==> config.mk <==
export PLATFORM = asap7
export DESIGN_NAME = alu_share_ctrl
export DESIGN_NICKNAME = d
export VERILOG_FILES = /design/src/rtl/alu_share_ctrl.sv
export SDC_FILE = /design/constraint.sdc
export NUM_CORES = 1
export LEC_CHECK = 0
export BUFFER_PORTS_ARGS = -buffer_cell BUFx2_ASAP7_75t_R
export CAP_MARGIN = 20
export CORE_MARGIN = 1
export CORE_UTILIZATION = 45
export CORNER = WC
export DETAILED_ROUTE_END_ITERATION = 8
export GPL_TIMING_DRIVEN = 0
export PLACE_DENSITY_LB_ADDON = 0.15
export SETUP_SLACK_MARGIN = 2.0
export SYNTH_ARGS = -nofsm -noshare
export SYNTH_HDL_FRONTEND = slang
export SYNTH_SLANG_ARGS = --single-unit
==> constraint.sdc <==
# times in ps, capacitances in fF
create_clock -name clk -period 610 [get_ports clk]
set_input_delay 122 -clock clk [delete_from_list [all_inputs] [get_ports clk]]
set_output_delay 122 -clock clk [all_outputs]
set_load 2 [all_outputs]
==> src/rtl/alu_share_ctrl.sv <==
// alu_share_ctrl: two-port arbiter and sequencer that time-shares one slow
// combinational ALU. Holds the winning operands for a settle window, then
// captures result and flags and returns them over a valid/ready channel.
module alu_share_ctrl #(
    parameter int unsigned WIDTH      = 32,
    parameter int unsigned SETTLE     = 4,
    parameter int unsigned MUL_SETTLE = 40
) (
    input  logic             clk,
    input  logic             reset,

    input  logic             req0_valid,
    output logic             req0_ready,
    input  logic [WIDTH-1:0] req0_a,
    input  logic [WIDTH-1:0] req0_b,
    input  logic [2:0]       req0_ctrl,
    output logic             resp0_valid,
    input  logic             resp0_ready,
    output logic [WIDTH-1:0] resp0_result,
    output logic [3:0]       resp0_flags,

    input  logic             req1_valid,
    output logic             req1_ready,
    input  logic [WIDTH-1:0] req1_a,
    input  logic [WIDTH-1:0] req1_b,
    input  logic [2:0]       req1_ctrl,
    output logic             resp1_valid,
    input  logic             resp1_ready,
    output logic [WIDTH-1:0] resp1_result,
    output logic [3:0]       resp1_flags,

    output logic [WIDTH-1:0] alu_a,
    output logic [WIDTH-1:0] alu_b,
    output logic [2:0]       alu_ctrl,
    input  logic [WIDTH-1:0] alu_out,
    input  logic             alu_zero,
    input  logic             alu_overflow,
    input  logic             alu_cout
);

    // Counter only needs to hold the larger settle window minus one.
    localparam int unsigned CNT_MAX = (MUL_SETTLE > SETTLE) ? MUL_SETTLE : SETTLE;
    localparam int unsigned CNT_W   = (CNT_MAX > 1) ? $clog2(CNT_MAX) : 1;

    localparam logic [CNT_W-1:0] ALU_LOAD  = CNT_W'(SETTLE - 1);
    localparam logic [CNT_W-1:0] MUL_LOAD  = CNT_W'(MUL_SETTLE - 1);
    localparam logic [2:0]       OP_MUL    = 3'b100;
    localparam logic [3:0]       ERR_FLAGS = 4'b1000;

    typedef enum logic [1:0] {
        S_IDLE  = 2'd0,
        S_DRIVE = 2'd1,
        S_RESP  = 2'd2
    } state_e;

    state_e           state_q, state_d;
    logic             rr_q, rr_d;
    logic             owner_q, owner_d;
    logic [CNT_W-1:0] cnt_q, cnt_d;
    logic [WIDTH-1:0] alu_a_q, alu_a_d;
    logic [WIDTH-1:0] alu_b_q, alu_b_d;
    logic [2:0]       alu_ctrl_q, alu_ctrl_d;
    logic [1:0]       resp_valid_q, resp_valid_d;
    logic [WIDTH-1:0] resp0_result_q, resp0_result_d;
    logic [WIDTH-1:0] resp1_result_q, resp1_result_d;
    logic [3:0]       resp0_flags_q, resp0_flags_d;
    logic [3:0]       resp1_flags_q, resp1_flags_d;

    logic             grant0_c, grant1_c;
    logic [WIDTH-1:0] sel_a_c, sel_b_c;
    logic [2:0]       sel_ctrl_c;
    logic             owner_ready_c;
    logic             cap_en_c;
    logic [WIDTH-1:0] cap_result_c;
    logic [3:0]       cap_flags_c;

    // Round-robin grant, only offered while idle; rr breaks ties.
    always_comb begin
        grant0_c = 1'b0;
        grant1_c = 1'b0;
        if (state_q == S_IDLE) begin
            if (req0_valid && req1_valid) begin
                grant0_c = ~rr_q;
                grant1_c = rr_q;
            end else begin
                grant0_c = req0_valid;
                grant1_c = req1_valid;
            end
        end
    end

    // Payload of the granted requester and the current owner's response ready.
    always_comb begin
        sel_a_c       = grant1_c ? req1_a    : req0_a;
        sel_b_c       = grant1_c ? req1_b    : req0_b;
        sel_ctrl_c    = grant1_c ? req1_ctrl : req0_ctrl;
        owner_ready_c = owner_q  ? resp1_ready : resp0_ready;
    end

    // Next-state and datapath updates for the accept / settle / respond sequence.
    always_comb begin
        state_d        = state_q;
        rr_d           = rr_q;
        owner_d        = owner_q;
        cnt_d          = cnt_q;
        alu_a_d        = alu_a_q;
        alu_b_d        = alu_b_q;
        alu_ctrl_d     = alu_ctrl_q;
        resp_valid_d   = resp_valid_q;
        resp0_result_d = resp0_result_q;
        resp1_result_d = resp1_result_q;
        resp0_flags_d  = resp0_flags_q;
        resp1_flags_d  = resp1_flags_q;
        cap_en_c       = 1'b0;
        cap_result_c   = '0;
        cap_flags_c    = '0;

        case (state_q)
            S_IDLE: begin
                if (grant0_c || grant1_c) begin
                    owner_d = grant1_c;
                    rr_d    = ~grant1_c;
                    if (sel_ctrl_c <= OP_MUL) begin
                        alu_a_d    = sel_a_c;
                        alu_b_d    = sel_b_c;
                        alu_ctrl_d = sel_ctrl_c;
                        cnt_d      = (sel_ctrl_c == OP_MUL) ? MUL_LOAD : ALU_LOAD;
                        state_d    = S_DRIVE;
                    end else begin
                        // Unsupported op: answer with err, leave the ALU inputs alone.
                        cap_en_c     = 1'b1;
                        cap_result_c = '0;
                        cap_flags_c  = ERR_FLAGS;
                        state_d      = S_RESP;
                    end
                end
            end
            S_DRIVE: begin
                if (cnt_q == '0) begin
                    cap_en_c     = 1'b1;
                    cap_result_c = alu_out;
                    cap_flags_c  = {1'b0, alu_cout, alu_overflow, alu_zero};
                    state_d      = S_RESP;
                end else begin
                    cnt_d = cnt_q - CNT_W'(1);
                end
            end
            S_RESP: begin
                if (resp_valid_q[owner_q] && owner_ready_c) begin
                    resp_valid_d = '0;
                    state_d      = S_IDLE;
                end
            end
            default: begin
                state_d = S_IDLE;
            end
        endcase

        if (cap_en_c) begin
            if (owner_d) begin
                resp1_result_d  = cap_result_c;
                resp1_flags_d   = cap_flags_c;
                resp_valid_d[1] = 1'b1;
            end else begin
                resp0_result_d  = cap_result_c;
                resp0_flags_d   = cap_flags_c;
                resp_valid_d[0] = 1'b1;
            end
        end
    end

    // State and output registers with synchronous reset.
    always_ff @(posedge clk) begin
        if (reset) begin
            state_q        <= S_IDLE;
            rr_q           <= 1'b0;
            owner_q        <= 1'b0;
            cnt_q          <= '0;
            alu_a_q        <= '0;
            alu_b_q        <= '0;
            alu_ctrl_q     <= '0;
            resp_valid_q   <= '0;
            resp0_result_q <= '0;
            resp1_result_q <= '0;
            resp0_flags_q  <= '0;
            resp1_flags_q  <= '0;
        end else begin
            state_q        <= state_d;
            rr_q           <= rr_d;
            owner_q        <= owner_d;
            cnt_q          <= cnt_d;
            alu_a_q        <= alu_a_d;
            alu_b_q        <= alu_b_d;
            alu_ctrl_q     <= alu_ctrl_d;
            resp_valid_q   <= resp_valid_d;
            resp0_result_q <= resp0_result_d;
            resp1_result_q <= resp1_result_d;
            resp0_flags_q  <= resp0_flags_d;
            resp1_flags_q  <= resp1_flags_d;
        end
    end

    assign req0_ready   = grant0_c;
    assign req1_ready   = grant1_c;
    assign resp0_valid  = resp_valid_q[0];
    assign resp1_valid  = resp_valid_q[1];
    assign resp0_result = resp0_result_q;
    assign resp1_result = resp1_result_q;
    assign resp0_flags  = resp0_flags_q;
    assign resp1_flags  = resp1_flags_q;
    assign alu_a        = alu_a_q;
    assign alu_b        = alu_b_q;
    assign alu_ctrl     = alu_ctrl_q;

endmodule

==> results of run 1 <==
registers in the layout (all words and copies together), names as in the netlist:
register / count
resp1_result: 32
alu_b: 32
resp1_flags: 4
resp0_flags: 4
alu_ctrl: 3
resp_valid_q: 2
cnt_q: 6
owner_q: 1
alu_a: 32
rr_q: 1
state_q: 2
resp0_result: 32
worst max-delay path by stage:
| stage | from | end | slack (ps) | cells after the start |
|---|---|---|---|---|
| final | rr_q | req1_ready | 41 | 4 |
| after global routing | rr_q | req1_ready | 18 | 4 |
| after CTS | rr_q | req1_ready | 35 | 4 |
| after detailed placement | req0_valid | resp1_result[29] | 39 | 8 |
| after global placement | req0_valid | resp1_result[30] | 43 | 8 |
| after floorplan | req1_valid | alu_a[0] | 127 | 10 |
cell families (layout without fill, tap and decap cells):
group	count (synthesis)	count (layout)
buffers and inverters	298	647
AO/OA/AOI/OAI	240	240
AND/OR/NAND/NOR	169	169
flip-flops	151	151
routing by layer:
metal,wire length [um],global-route usage (%),vias up
M7,0,0,-
M6,0,0,0
M5,184,4.40,2
M4,403,6.31,207
M3,1250,20.4,704
M2,965,23.4,4698
M1,-,-,3577
power by group through the flow:
| stage | combinational (mW) | clock (mW) | sequential, mW |
|---|---|---|---|
| after floorplan | 0.328 | 0 | 0.354 |
| after global placement | 0.431 | 0 | 0.357 |
| after detailed placement | 0.431 | 0 | 0.357 |
| after CTS | 0.433 | 0.238 | 0.349 |
| after global routing | 0.453 | 0.246 | 0.351 |
| final | 0.432 | 0.235 | 0.349 |
cells in the mapped netlist, types with 4 or more instances:
master                instances
AND3x1_ASAP7_75t_R           74
AO21x1_ASAP7_75t_R           76
AO33x2_ASAP7_75t_R           70
AOI21x1_ASAP7_75t_R           6
BUFx12f_ASAP7_75t_R           4
BUFx2_ASAP7_75t_R            68
BUFx3_ASAP7_75t_R            64
BUFx6f_ASAP7_75t_R            7
DFFHQNx1_ASAP7_75t_R        151
INVx1_ASAP7_75t_R           155
NAND2x1_ASAP7_75t_R          69
NOR2x1_ASAP7_75t_R           11
OA211x2_ASAP7_75t_R          67
OA21x2_ASAP7_75t_R           11
final cells by class:
type	instances	area share, %
inverter	155	4.83
tap	112	2.33
clock inverter	14	2.69
multi-input combinational	409	30.6
buffer	143	8.99
timing repair buffer	317	16.5
sequential	151	31.4
clock buffer	18	2.71
==> out/qor.log, run 1 <==
INFO  pwr            swShare=34.8%
INFO  timing         tightest_slew=168ps
INFO  timing         worst_skew=9.28ps
INFO  pwr            combPwrFrac=42.5%
INFO  synthesis      synthSimpleGateAreaFrac=14.2%
INFO  critical_path  path_cells=NAND2x1 > NAND2x2 > INVx1 > BUFx2
INFO  synthesis      synth.yosys.warnings=1
INFO  finish         net_count_reported_at_finish=1369
INFO  clock_tree     tritoncts_sinks=151
INFO  finish         layoutNonFillerInstCount=1319
INFO  timing         slew_viol_final=0
INFO  synthesis      synth_xor_xnor_area_share=0%
INFO  placement      finalWeightedCongestion=0.565
INFO  critical_path  worst_path_dominant_cell_family=simple AND/OR/NAND/NOR gates
INFO  floorplanning  fp.dieH=17.4um
INFO  floorplanning  coreArea=232um2
INFO  floorplanning  die_x=17.4um
INFO  routing        num_vias=9188
INFO  synthesis      postSynth.topFlopCell=DFFHQNx1_ASAP7_75t_R
INFO  finish         seqCellArea=44.0um2
INFO  timing         setup_total_negative_slack=0ps
INFO  critical_path  timing.critical_path.arrival=447ps
INFO  routing        detailedRoute.firstPassIterationCount=4
INFO  critical_path  regToRegStartpoint=rr_q
INFO  routing        drt_iter0_markers=268
INFO  synthesis      synth-seq-cells=151
INFO  pwr            power.internal=0.660mW
INFO  synthesis      syn_area_per_cell=0.124um2
INFO  timing         timing.hold.ws=36.8ps
INFO  clock_tree     clk_pin_slew_worst_paths=29ps
INFO  synthesis      synthCells=858
INFO  run            maxCapViolCount=0
INFO  clock_tree     cts_setup_buffers=0
INFO  clock_tree     ctsHoldBuffers=0
INFO  finish         finalInstanceArea=140um2
INFO  synthesis      yosysSeqAreaShare=41.4%
INFO  worst_hold_path holdCritStartpoint=alu_out[21]
INFO  finish         commonest_non_fill_non_tap_cells_in_the_layout=BUFx2_ASAP7_75t_R, INVx1_ASAP7_75t_R, DFFHQNx1_ASAP7_75t_R
INFO  critical_path  reg2reg_slack=90ps
INFO  clock_tree     clockRootBuffer=BUFx4_ASAP7_75t_R
INFO  placement      port-buffer-count=317
INFO  finish         final_common_cell=BUFx2_ASAP7_75t_R
INFO  routing        drc=0
INFO  worst_hold_path holdCritPathClass=in -> reg
INFO  critical_path  timing.critical_path.fanout_max=9
INFO  timing         report.final.hold_viol_count=0
INFO  synthesis      ys_types=27
INFO  finish         antenna_cells=0
INFO  routing        dr_vias_cell=6.97
INFO  synthesis      synth_area_leaders=DFFHQNx1_ASAP7_75t_R, AO33x2_ASAP7_75t_R, OA211x2_ASAP7_75t_R, INVx1_ASAP7_75t_R, AO21x1_ASAP7_75t_R
INFO  pwr            seqPwrFrac=34.3%
INFO  synthesis      asyncSetResetFlopFracSynth=0%
INFO  critical_path  reg2reg_depth=7
INFO  finish         areaGrowthSynthToFinish=31.9%
INFO  timing         worst_slack=41.3ps
INFO  floorplanning  floorplan.die_area=302um2
INFO  pwr            vdd_drop_max=2850uV
INFO  finish         multiInputGateArea=43.0um2
INFO  placement      placed_cells=1287
INFO  timing         setup_viol_count_final=0
INFO  routing        finalWirelength=2810um
INFO  clock_tree     cts_tree=built
INFO  critical_path  reg2reg_to=resp1_result[29]
INFO  pwr            power_switching=0.353mW
INFO  finish         n_fill_cell=1313
INFO  worst_hold_path timing.hold.worst_path_depth=2
INFO  synthesis      post-synth-top-area-cell=DFFHQNx1_ASAP7_75t_R
INFO  critical_path  cp_num_buf_inv=2
INFO  floorplanning  num_rows=56
INFO  synthesis      dominant_combinational_cell_family_by_area_after_synthesis=compound AO/OA/AOI/OAI gates
INFO  critical_path  max_stage_delay=93ps
INFO  global_routing largest_net_degree_at_the_start_of_global_routing=19
INFO  timing         max_freq=1.76GHz
INFO  synthesis      synth_top_area_share=41.4%
INFO  clock_tree     cts_repair_resize_count=0
INFO  synthesis      mappedNetlistNets=1033
INFO  synthesis      netlist_area=106um2
INFO  clock_tree     max-clock-path-buffers=2
INFO  floorplanning  boundaryPins=318
INFO  placement      placedInstanceArea=133um2
INFO  global_routing globalRouteTotalUtil=11.0%
INFO  pwr            design_power_total=1.02mW
INFO  critical_path  startpoint_type=flop
INFO  pwr            power_frac_clock=23.1%
INFO  finish         post_route_cells_drive_above_1_share=53.7%
INFO  critical_path  crit_path_top_delay_cell=NAND2x1_ASAP7_75t_R
INFO  synthesis      post_synth_fa_ha_maj_area_fraction=0%
INFO  critical_path  end_kind=output port
INFO  routing        post_drt_wl_per_cell=2.13um
INFO  floorplanning  floorplan.initialDensity=45.9%
INFO  global_routing overflow=0
INFO  timing         post-route-period-util=93.2%
INFO  pwr            cellPowerDensity=7230nW/um2
INFO  run_status     outcome=complete, no violations
INFO  global_routing grt_pass1_vias=8460
INFO  placement      placement.setup.worst_slack=39.0ps
INFO  synthesis      compound_cell_area_share_of_the_yosys_netlist=26.3%
INFO  timing         slew_headroom=47.6%
INFO  worst_hold_path worst_hold_path.endpoint=resp0_result[21]
INFO  critical_path  critical_path_required=488ps
INFO  clock_tree     cts-buffers-inserted=17
INFO  finish         final_util=60.6%
INFO  timing         rsz0062_at_grt=no
INFO  clock_tree     h-tree-depth=4
INFO  routing        detail-route-antenna-nets=0
INFO  global_routing grt_pass1_wl=4260um
INFO  critical_path  setup.worst_path.class=reg -> out
INFO  placement      dp.final_hpwl=2170um
INFO  pwr            cellLeakagePower=1900nW
INFO  timing         fin_crit=569ps
INFO  clock_tree     clkLatencyLatePin=126ps
No activity file was read; power rests on OpenSTA's default activity.
==> inputs of run 2 (changes only) <==
--- a/config.mk
+++ b/config.mk
@@ -5,6 +5,7 @@
 export SDC_FILE = /design/constraint.sdc
 export NUM_CORES = 1
 export LEC_CHECK = 0
+export ABC_AREA = 1
 export BUFFER_PORTS_ARGS = -buffer_cell BUFx2_ASAP7_75t_R
 export CAP_MARGIN = 20
 export CORE_MARGIN = 1
==> run 2 against run 1 <==
  * Power up 0.98%
  * Clock skew down 1.1 ps
  * Utilization down 2.6 points
  * Clock power up 3%
  * Setup slack better by 26 ps
  * Fmax up 4.8%
  * Cell count up 10%
  * First-iteration DRC count down 70%
  * Combinational power up 5.8%
  * Non-clock buffer count down 63
  * Critical endpoint is now req0_ready
  * Largest power group unchanged
==> out/qor.log, run 2 <==
INFO  global_routing largest_net_degree_at_the_start_of_global_routing=17 [-2]
INFO  floorplanning  die_x=18.3um [+5.4%]
INFO  timing         rsz0062_at_grt=no
INFO  global_routing overflow=0 [unchanged]
INFO  clock_tree     cts_repair_resize_count=0 [unchanged]
INFO  critical_path  end_kind=output port
INFO  floorplanning  boundaryPins=318 [unchanged]
INFO  synthesis      mappedNetlistNets=1163 [+13%]
INFO  placement      port-buffer-count=316 [-0.32%]
INFO  worst_hold_path holdCritPathClass=in -> reg
INFO  pwr            cellPowerDensity=6720nW/um2 [-7.1%]
INFO  critical_path  worstSetupStartpoint=state_q[0]
INFO  timing         worst_skew=8.21ps [-1.07 ps]
INFO  finish         n_fill_cell=1514 [+15%]
INFO  critical_path  max_stage_delay=105ps [+11 ps]
INFO  routing        dr_vias_cell=6.57 [-5.7%]
INFO  routing        num_vias=9563 [+4.1%]
INFO  critical_path  reg2reg_slack=95ps [+6 ps]
INFO  critical_path  regToRegStartpoint=state_q[0]
INFO  synthesis      synth_top_cells_by_count=AOI21x1_ASAP7_75t_R, INVx1_ASAP7_75t_R, DFFHQNx1_ASAP7_75t_R, NAND2x1_ASAP7_75t_R, AND3x1_ASAP7_75t_R
INFO  synthesis      postSynth.topFlopCell=DFFHQNx1_ASAP7_75t_R
INFO  critical_path  timing.critical_path.arrival=421ps [-26 ps]
INFO  clock_tree     clockRootBuffer=BUFx4_ASAP7_75t_R
INFO  routing        drc=0 [unchanged]
INFO  run            maxCapViolCount=0 [unchanged]
INFO  clock_tree     clkLatencyLatePin=124ps [-2 ps]
INFO  clock_tree     ctsHoldBuffers=0 [unchanged]
INFO  synthesis      synth_top_area_share=36.7% [-4.6 points]
INFO  finish         multiInputGateArea=61.4um2 [+43%]
INFO  synthesis      syn_area_per_cell=0.121um2 [-2.3%]
INFO  synthesis      netlist_area=120um2 [+13%]
INFO  critical_path  reg2reg_to=alu_a[25]
INFO  synthesis      asyncSetResetFlopFracSynth=0% [unchanged]
INFO  critical_path  critical_path_depth=5 [+1]
INFO  finish         areaGrowthSynthToFinish=27.4%
INFO  timing         slew_headroom=63.6% [+16 points]
INFO  clock_tree     h-tree-depth=4 [unchanged]
INFO  finish         final_common_cell=BUFx2_ASAP7_75t_R
INFO  critical_path  critical_path_required=488ps [about the same]
INFO  floorplanning  fp.dieH=18.3um [+5.4%]
INFO  routing        drt_iter0_markers=80 [-70%]
INFO  placement      finalWeightedCongestion=0.582 [+2.9%]
INFO  critical_path  timing.critical_path.fanout_max=6 [-3]
INFO  routing        m3RoutedLength=1330um [+5.9%]
INFO  routing        route.layer.m2.wl=1180um [+23%]
INFO  global_routing grt_pass1_wl=4620um [+8.5%]
INFO  pwr            design_power_total=1.03mW [+0.98%]
INFO  clock_tree     max-clock-path-buffers=2 [unchanged]
INFO  synthesis      synth_area_leaders=DFFHQNx1_ASAP7_75t_R, AOI21x1_ASAP7_75t_R, OAI21x1_ASAP7_75t_R, NAND2x1_ASAP7_75t_R, AND3x1_ASAP7_75t_R
INFO  floorplanning  floorplan.initialDensity=45.5% [-0.41 points]
INFO  finish         seqCellArea=44.0um2 [unchanged]
INFO  routing        routed.top_layer=M5
INFO  worst_hold_path holdCritStartpoint=req0_b[19]
INFO  critical_path  reg2reg_depth=10 [+3]
INFO  timing         max_freq=1.84GHz [+4.8%]
INFO  critical_path  setup.worst_path.class=reg -> out
INFO  floorplanning  floorplan.die_area=336um2 [+11%]
INFO  timing         report.final.hold_viol_count=0 [unchanged]
INFO  finish         finalInstanceArea=153um2 [+8.7%]
INFO  clock_tree     tritoncts_sinks=151 [unchanged]
INFO  placement      dp.final_hpwl=2360um [+8.5%]
INFO  worst_hold_path timing.hold.worst_path_depth=4 [+2]
INFO  timing         tightest_slew=116ps [-51.1 ps]
INFO  clock_tree     cts_tree=built
INFO  critical_path  path_cells=AND2x4 > INVx3 > OR3x1 > INVx2 > BUFx2
INFO  finish         post_route_cells_drive_above_1_share=38.2% [-15 points]
INFO  global_routing globalRouteTotalUtil=10.6% [-0.40 points]
INFO  run_status     outcome=complete, no violations
INFO  timing         setup_total_negative_slack=0ps [unchanged]
INFO  critical_path  crit_path_top_delay_cell=DFFHQNx1_ASAP7_75t_R
INFO  pwr            vdd_drop_max=2540uV [-11%]
INFO  placement      placedInstanceArea=146um2 [+10%]
INFO  global_routing grt_pass1_vias=9169 [+8.4%]
INFO  critical_path  cp_num_buf_inv=3 [+1]
INFO  synthesis      synthCells=988 [+15%]
INFO  critical_path  timing.critical_path.to=req0_ready
INFO  clock_tree     cts_setup_buffers=0 [unchanged]
INFO  critical_path  startpoint_type=flop
INFO  timing         slew_viol_final=0 [unchanged]
INFO  routing        detailedRoute.firstPassIterationCount=4 [unchanged]
INFO  clock_tree     cts-buffers-inserted=17 [unchanged]
INFO  routing        post_drt_wl_per_cell=2.05um [-3.6%]
INFO  pwr            cellLeakagePower=1940nW [+2.5%]
INFO  routing        detail-route-antenna-nets=0 [unchanged]
INFO  synthesis      yosysSeqAreaShare=36.7% [-4.6 points]
INFO  synthesis      post-synth-top-area-cell=DFFHQNx1_ASAP7_75t_R
INFO  floorplanning  coreArea=263um2 [+14%]
INFO  synthesis      synth.yosys.warnings=1 [unchanged]
INFO  routing        finalWirelength=2980um [+6.4%]
INFO  synthesis      synthMostInstantiatedCell=AOI21x1_ASAP7_75t_R
INFO  timing         fin_crit=543ps [-25.8 ps]
INFO  critical_path  worst_path_dominant_cell_family=simple AND/OR/NAND/NOR gates
INFO  finish         antenna_cells=0 [unchanged]
INFO  timing         post-route-period-util=89.0% [-4.2 points]
INFO  synthesis      synth-seq-cells=151 [unchanged]
INFO  floorplanning  num_rows=60 [+7.1%]
INFO  finish         net_count_reported_at_finish=1498 [+9.4%]
INFO  timing         setup_viol_count_final=0 [unchanged]
INFO  routing        m4_wirelength=287um [-29%]
INFO  finish         commonest_non_fill_non_tap_cells_in_the_layout=BUFx2_ASAP7_75t_R, AOI21x1_ASAP7_75t_R, INVx1_ASAP7_75t_R
INFO  clock_tree     clk_pin_slew_worst_paths=28ps [about the same]
INFO  synthesis      ys_types=27 [unchanged]
run 2: changes by cell type after synthesis, moves of 4 or more:
cell,change
OAI21x1_ASAP7_75t_R,+83
OA21x2_ASAP7_75t_R,+56
BUFx3_ASAP7_75t_R,-60
INVx1_ASAP7_75t_R,+7
AO33x2_ASAP7_75t_R,-70
AOI21x1_ASAP7_75t_R,+188
AND3x1_ASAP7_75t_R,+26
AO21x1_ASAP7_75t_R,-73
NAND3x1_ASAP7_75t_R,+4
BUFx12f_ASAP7_75t_R,-4
NAND2x1_ASAP7_75t_R,+38
OA211x2_ASAP7_75t_R,-66
BUFx2_ASAP7_75t_R,-5
run 2: tightest hold or removal path: cells and delay by family:
kind | cells | cell delay, ps
AO/OA/AOI/OAI | 3 | 54
buffers and inverters | 1 | 24
run 2: per-layer routing:
metal,global-route usage [%],vias up
M1,-,3866
M2,24.5,4938
M3,19.8,558
M4,3.96,201
M5,4.27,0
M6,0,0
M7,0,-
run 2: worst min-delay path by stage:
stage / end
floorplan: cnt_q[1]
global placement: resp1_result[12]
detailed placement: resp1_result[20]
CTS: alu_b[17]
global route: alu_b[20]
finish: alu_b[19]
run 2: kinds of logic after synthesis:
| logic type | count (synthesis) | share of synthesized area (%) |
|---|---|---|
| AOI/OAI and AO/OA | 354 | 33.7 |
| and+or+nand+nor | 234 | 17.6 |
| buffers and inverters | 249 | 12.0 |
| DFF | 151 | 36.7 |
run 2: metrics by stage:
| stage | hold WS [ps] | std cells | setup WS [ps] | utilization, % |
|---|---|---|---|---|
| 6_report | 52.0 | 1456 | 67.1 | 58.0 |
| 3_3_place_gp | 91.7 | 1424 | 53.4 | 55.6 |
| 2_1_floorplan | 95.3 | 988 | 130 | - |
| 3_5_place_dp | 92.8 | 1424 | 51.9 | 55.6 |
| 4_1_cts | 50.2 | 1456 | 64.7 | 58.0 |
| 5_1_grt | 45.5 | 1456 | 50.2 | 58.0 |
run 2: area by class of cell:
class	count	share of cell area (%)
Sequential cell	151	28.8
Clock inverter	8	0.821
Inverter	168	4.92
Clock buffer	24	3.31
Buffer	81	4.49
Timing Repair Buffer	316	15.1
Multi-Input combinational cell	588	40.2
Tap cell	120	2.29
run 2: power by group:
| group | switching, mW | total (mW) | internal, mW | leakage [nW] |
|---|---|---|---|---|
| Combinational | 0.284 | 0.457 | 0.172 | 1420 |
| Sequential | 0.0152 | 0.327 | 0.312 | 399 |
| Clock | 0.0977 | 0.241 | 0.143 | 119 |
| Total | 0.397 | 1.03 | 0.626 | 1940 |
==> inputs of run 3 (changes only) <==
--- a/config.mk
+++ b/config.mk
@@ -6,12 +6,12 @@
 export NUM_CORES = 1
 export LEC_CHECK = 0
 export ABC_AREA = 1
-export BUFFER_PORTS_ARGS = -buffer_cell BUFx2_ASAP7_75t_R
 export CAP_MARGIN = 20
 export CORE_MARGIN = 1
 export CORE_UTILIZATION = 45
 export CORNER = WC
 export DETAILED_ROUTE_END_ITERATION = 8
+export DONT_BUFFER_PORTS = 1
 export GPL_TIMING_DRIVEN = 0
 export PLACE_DENSITY_LB_ADDON = 0.15
 export SETUP_SLACK_MARGIN = 2.0
==> run 3 against run 2 <==
  * Power shrank 7.4%
  * Fmax is 5.4% higher
  * Combinational power shrank 12%
  * Global-route usage down 0.44 points
  * Final area is 15% lower
  * First-iteration DRC count up 73%
  * Wire length fell by 3.2%
  * Count of clock-buffer cells in the layout fell by 2
  * Non-clock buffer count shrank 316
  * Register-to-register slack about the same
  * Via count is 13% lower
==> out/qor.log, run 3 (same netlist as run 2, synthesis figures left out) <==
INFO  finish         final_common_cell=AOI21x1_ASAP7_75t_R
INFO  floorplanning  die_x=18.3um [unchanged]
INFO  critical_path  path_cells=INVx2 > OAI21x1 > OAI21x1 > NAND2x1 > AOI21x1 > NOR2x2 > BUFx6f > BUFx2 > OA21x2
INFO  finish         commonest_non_fill_non_tap_cells_in_the_layout=AOI21x1_ASAP7_75t_R, INVx1_ASAP7_75t_R, DFFHQNx1_ASAP7_75t_R
INFO  critical_path  worst_path_dominant_cell_family=compound AO/OA/AOI/OAI gates
INFO  global_routing grt_most_used_layer=M2
INFO  finish         n_fill_cell=1406 [-7.1%]
INFO  timing         post-route-period-util=84.4% [-4.6 points]
INFO  clock_tree     cts_setup_buffers=0 [unchanged]
INFO  clock_tree     ctsHoldBuffers=0 [unchanged]
INFO  critical_path  timing.critical_path.fanout_max=10 [+4]
INFO  worst_hold_path holdCritPathClass=in -> reg
INFO  routing        finalWirelength=2890um [-3.2%]
INFO  floorplanning  fp.dieH=18.3um [unchanged]
INFO  critical_path  regToRegStartpoint=rr_q
INFO  routing        post_drt_wl_per_cell=2.54um [+24%]
INFO  floorplanning  floorplan.die_area=336um2 [unchanged]
INFO  timing         setup_viol_count_final=0 [unchanged]
INFO  clock_tree     tritoncts_sinks=151 [unchanged]
INFO  global_routing use_m4=5.27% [+1.3 points]
INFO  worst_hold_path worst_hold_path.endpoint=alu_b[18]
INFO  pwr            cellPowerDensity=7350nW/um2 [+9.4%]
INFO  critical_path  max_stage_delay=100ps [-5 ps]
INFO  placement      dp.final_hpwl=2260um [-4.0%]
INFO  critical_path  timing.critical_path.arrival=617ps [+196 ps]
INFO  placement      finalWeightedCongestion=0.579 [-0.50%]
INFO  clock_tree     cts_repair_resize_count=0 [unchanged]
INFO  timing         max_freq=1.94GHz [+5.4%]
INFO  floorplanning  num_rows=60 [unchanged]
INFO  floorplanning  coreArea=263um2 [unchanged]
INFO  worst_hold_path timing.hold.worst_path_depth=3 [-1]
INFO  timing         rsz0062_at_grt=no
INFO  clock_tree     max-clock-path-buffers=2 [unchanged]
INFO  clock_tree     cts_tree=built
INFO  finish         seqCellArea=44.0um2 [unchanged]
INFO  worst_hold_path holdCritStartpoint=req0_b[18]
INFO  finish         layoutNonFillerInstCount=1139 [-22%]
INFO  finish         final_util=49.1% [-8.9 points]
INFO  placement      placed_cells=1108 [-22%]
INFO  timing         slew_headroom=64.3% [+0.65 points]
INFO  finish         areaGrowthSynthToFinish=7.87%
INFO  routing        num_vias=8330 [-13%]
INFO  pwr            vdd_drop_max=2570uV [+1.4%]
INFO  finish         finalInstanceArea=129um2 [-15%]
INFO  critical_path  startpoint_type=flop
INFO  clock_tree     h-tree-depth=4 [unchanged]
INFO  clock_tree     clkLatencyLatePin=125ps [about the same]
INFO  finish         antenna_cells=0 [unchanged]
INFO  critical_path  reg2reg_slack=95ps [about the same]
INFO  critical_path  cp_num_buf_inv=3 [unchanged]
INFO  timing         timing.hold.ws=24.0ps [-28.0 ps]
INFO  finish         multiInputGateArea=61.4um2 [unchanged]
INFO  timing         fin_crit=515ps [-27.9 ps]
INFO  clock_tree     cts-buffers-inserted=17 [unchanged]
INFO  critical_path  crit_path_top_delay_cell=DFFHQNx1_ASAP7_75t_R
INFO  global_routing grt_pass1_wl=4300um [-6.9%]
INFO  timing         setup_total_negative_slack=0ps [unchanged]
INFO  clock_tree     clockRootBuffer=BUFx4_ASAP7_75t_R
INFO  global_routing grt_pass1_vias=7616 [-17%]
INFO  placement      port-buffer-count=0 [-100%]
INFO  run_status     outcome=complete, no violations
INFO  global_routing globalRouteTotalUtil=10.2% [-0.44 points]
INFO  finish         post_route_cells_drive_above_1_share=19.0% [-19 points]
INFO  routing        dr_vias_cell=7.31 [+11%]
INFO  clock_tree     clk_pin_slew_worst_paths=27ps [about the same]
INFO  floorplanning  floorplan.initialDensity=45.5% [unchanged]
INFO  global_routing overflow=0 [unchanged]
INFO  floorplanning  boundaryPins=318 [unchanged]
INFO  timing         worst_skew=8.34ps [+0.127 ps]
INFO  timing         tightest_slew=114ps [-2.08 ps]
INFO  critical_path  setup.worst_path.class=reg -> reg
INFO  finish         net_count_reported_at_finish=1182 [-21%]
INFO  run            maxCapViolCount=0 [unchanged]
INFO  critical_path  critical_path_required=712ps [+224 ps]
INFO  global_routing grt_util_m2=22.9% [-1.5 points]
INFO  critical_path  reg2reg_depth=9 [-1]
INFO  routing        detail-route-antenna-nets=0 [unchanged]
INFO  placement      placedInstanceArea=123um2 [-16%]
INFO  routing        detailedRoute.firstPassIterationCount=4 [unchanged]
INFO  global_routing largest_net_degree_at_the_start_of_global_routing=17 [unchanged]
INFO  routing        drc=0 [unchanged]
INFO  global_routing m3_track_utilization_from_global_routing=17.6% [-2.1 points]
INFO  critical_path  end_kind=flop
INFO  critical_path  reg2reg_to=alu_a[7]
INFO  pwr            cellLeakagePower=1500nW [-23%]
INFO  timing         slew_viol_final=0 [unchanged]
INFO  critical_path  worst_path_most_repeated_cell=OAI21x1_ASAP7_75t_R
INFO  routing        drt_iter0_markers=138 [+73%]
INFO  timing         report.final.hold_viol_count=0 [unchanged]
run 3: final cells by class:
type / count / area share [%]
Clock buffer: 22 / 3.37
Sequential cell: 151 / 34.1
Buffer: 81 / 5.30
Clock inverter: 9 / 1.22
Multi-Input combinational cell: 588 / 47.5
Tap cell: 120 / 2.71
Inverter: 168 / 5.81
run 3: metal layers:
layer | vias up | wire [um]
M1 | 3233 | -
M2 | 4380 | 1130
M3 | 484 | 1200
M4 | 231 | 329
M5 | 2 | 235
M6 | 0 | 0
M7 | - | 0
run 3: through the flow:
stage | total power, mW | worst slack [ps]
floorplan | 0.685 | 130
global placement | 0.739 | 78.7
detailed placement | 0.740 | 80.3
CTS | 0.957 | 90.4
global route | 0.985 | 68.6
finish | 0.949 | 95.0
run 3: worst reg2reg max path: cells and delay by family (launching register included):
kind	cells	stage delay [ps]
AOI/OAI and AO/OA	4	177
and+or+nand+nor	2	90
buffers and inverters	3	126
DFF	1	100
run 3: power breakdown:
part | leakage (nW) | internal, mW | switching [mW]
combinational | 993 | 0.130 | 0.270
clock | 105 | 0.123 | 0.0985
sequential | 399 | 0.312 | 0.0148
run 3: worst max-delay path by stage:
stage	from	to	slack (ps)	cells after the start
floorplan	req1_valid	alu_a[24]	130	10
global placement	req0_valid	alu_b[31]	79	9
detailed placement	req0_valid	alu_a[15]	80	9
CTS	state_q[0]	req0_ready	90	4
global route	state_q[0]	alu_a[24]	69	10
finish	rr_q	alu_a[7]	95	9
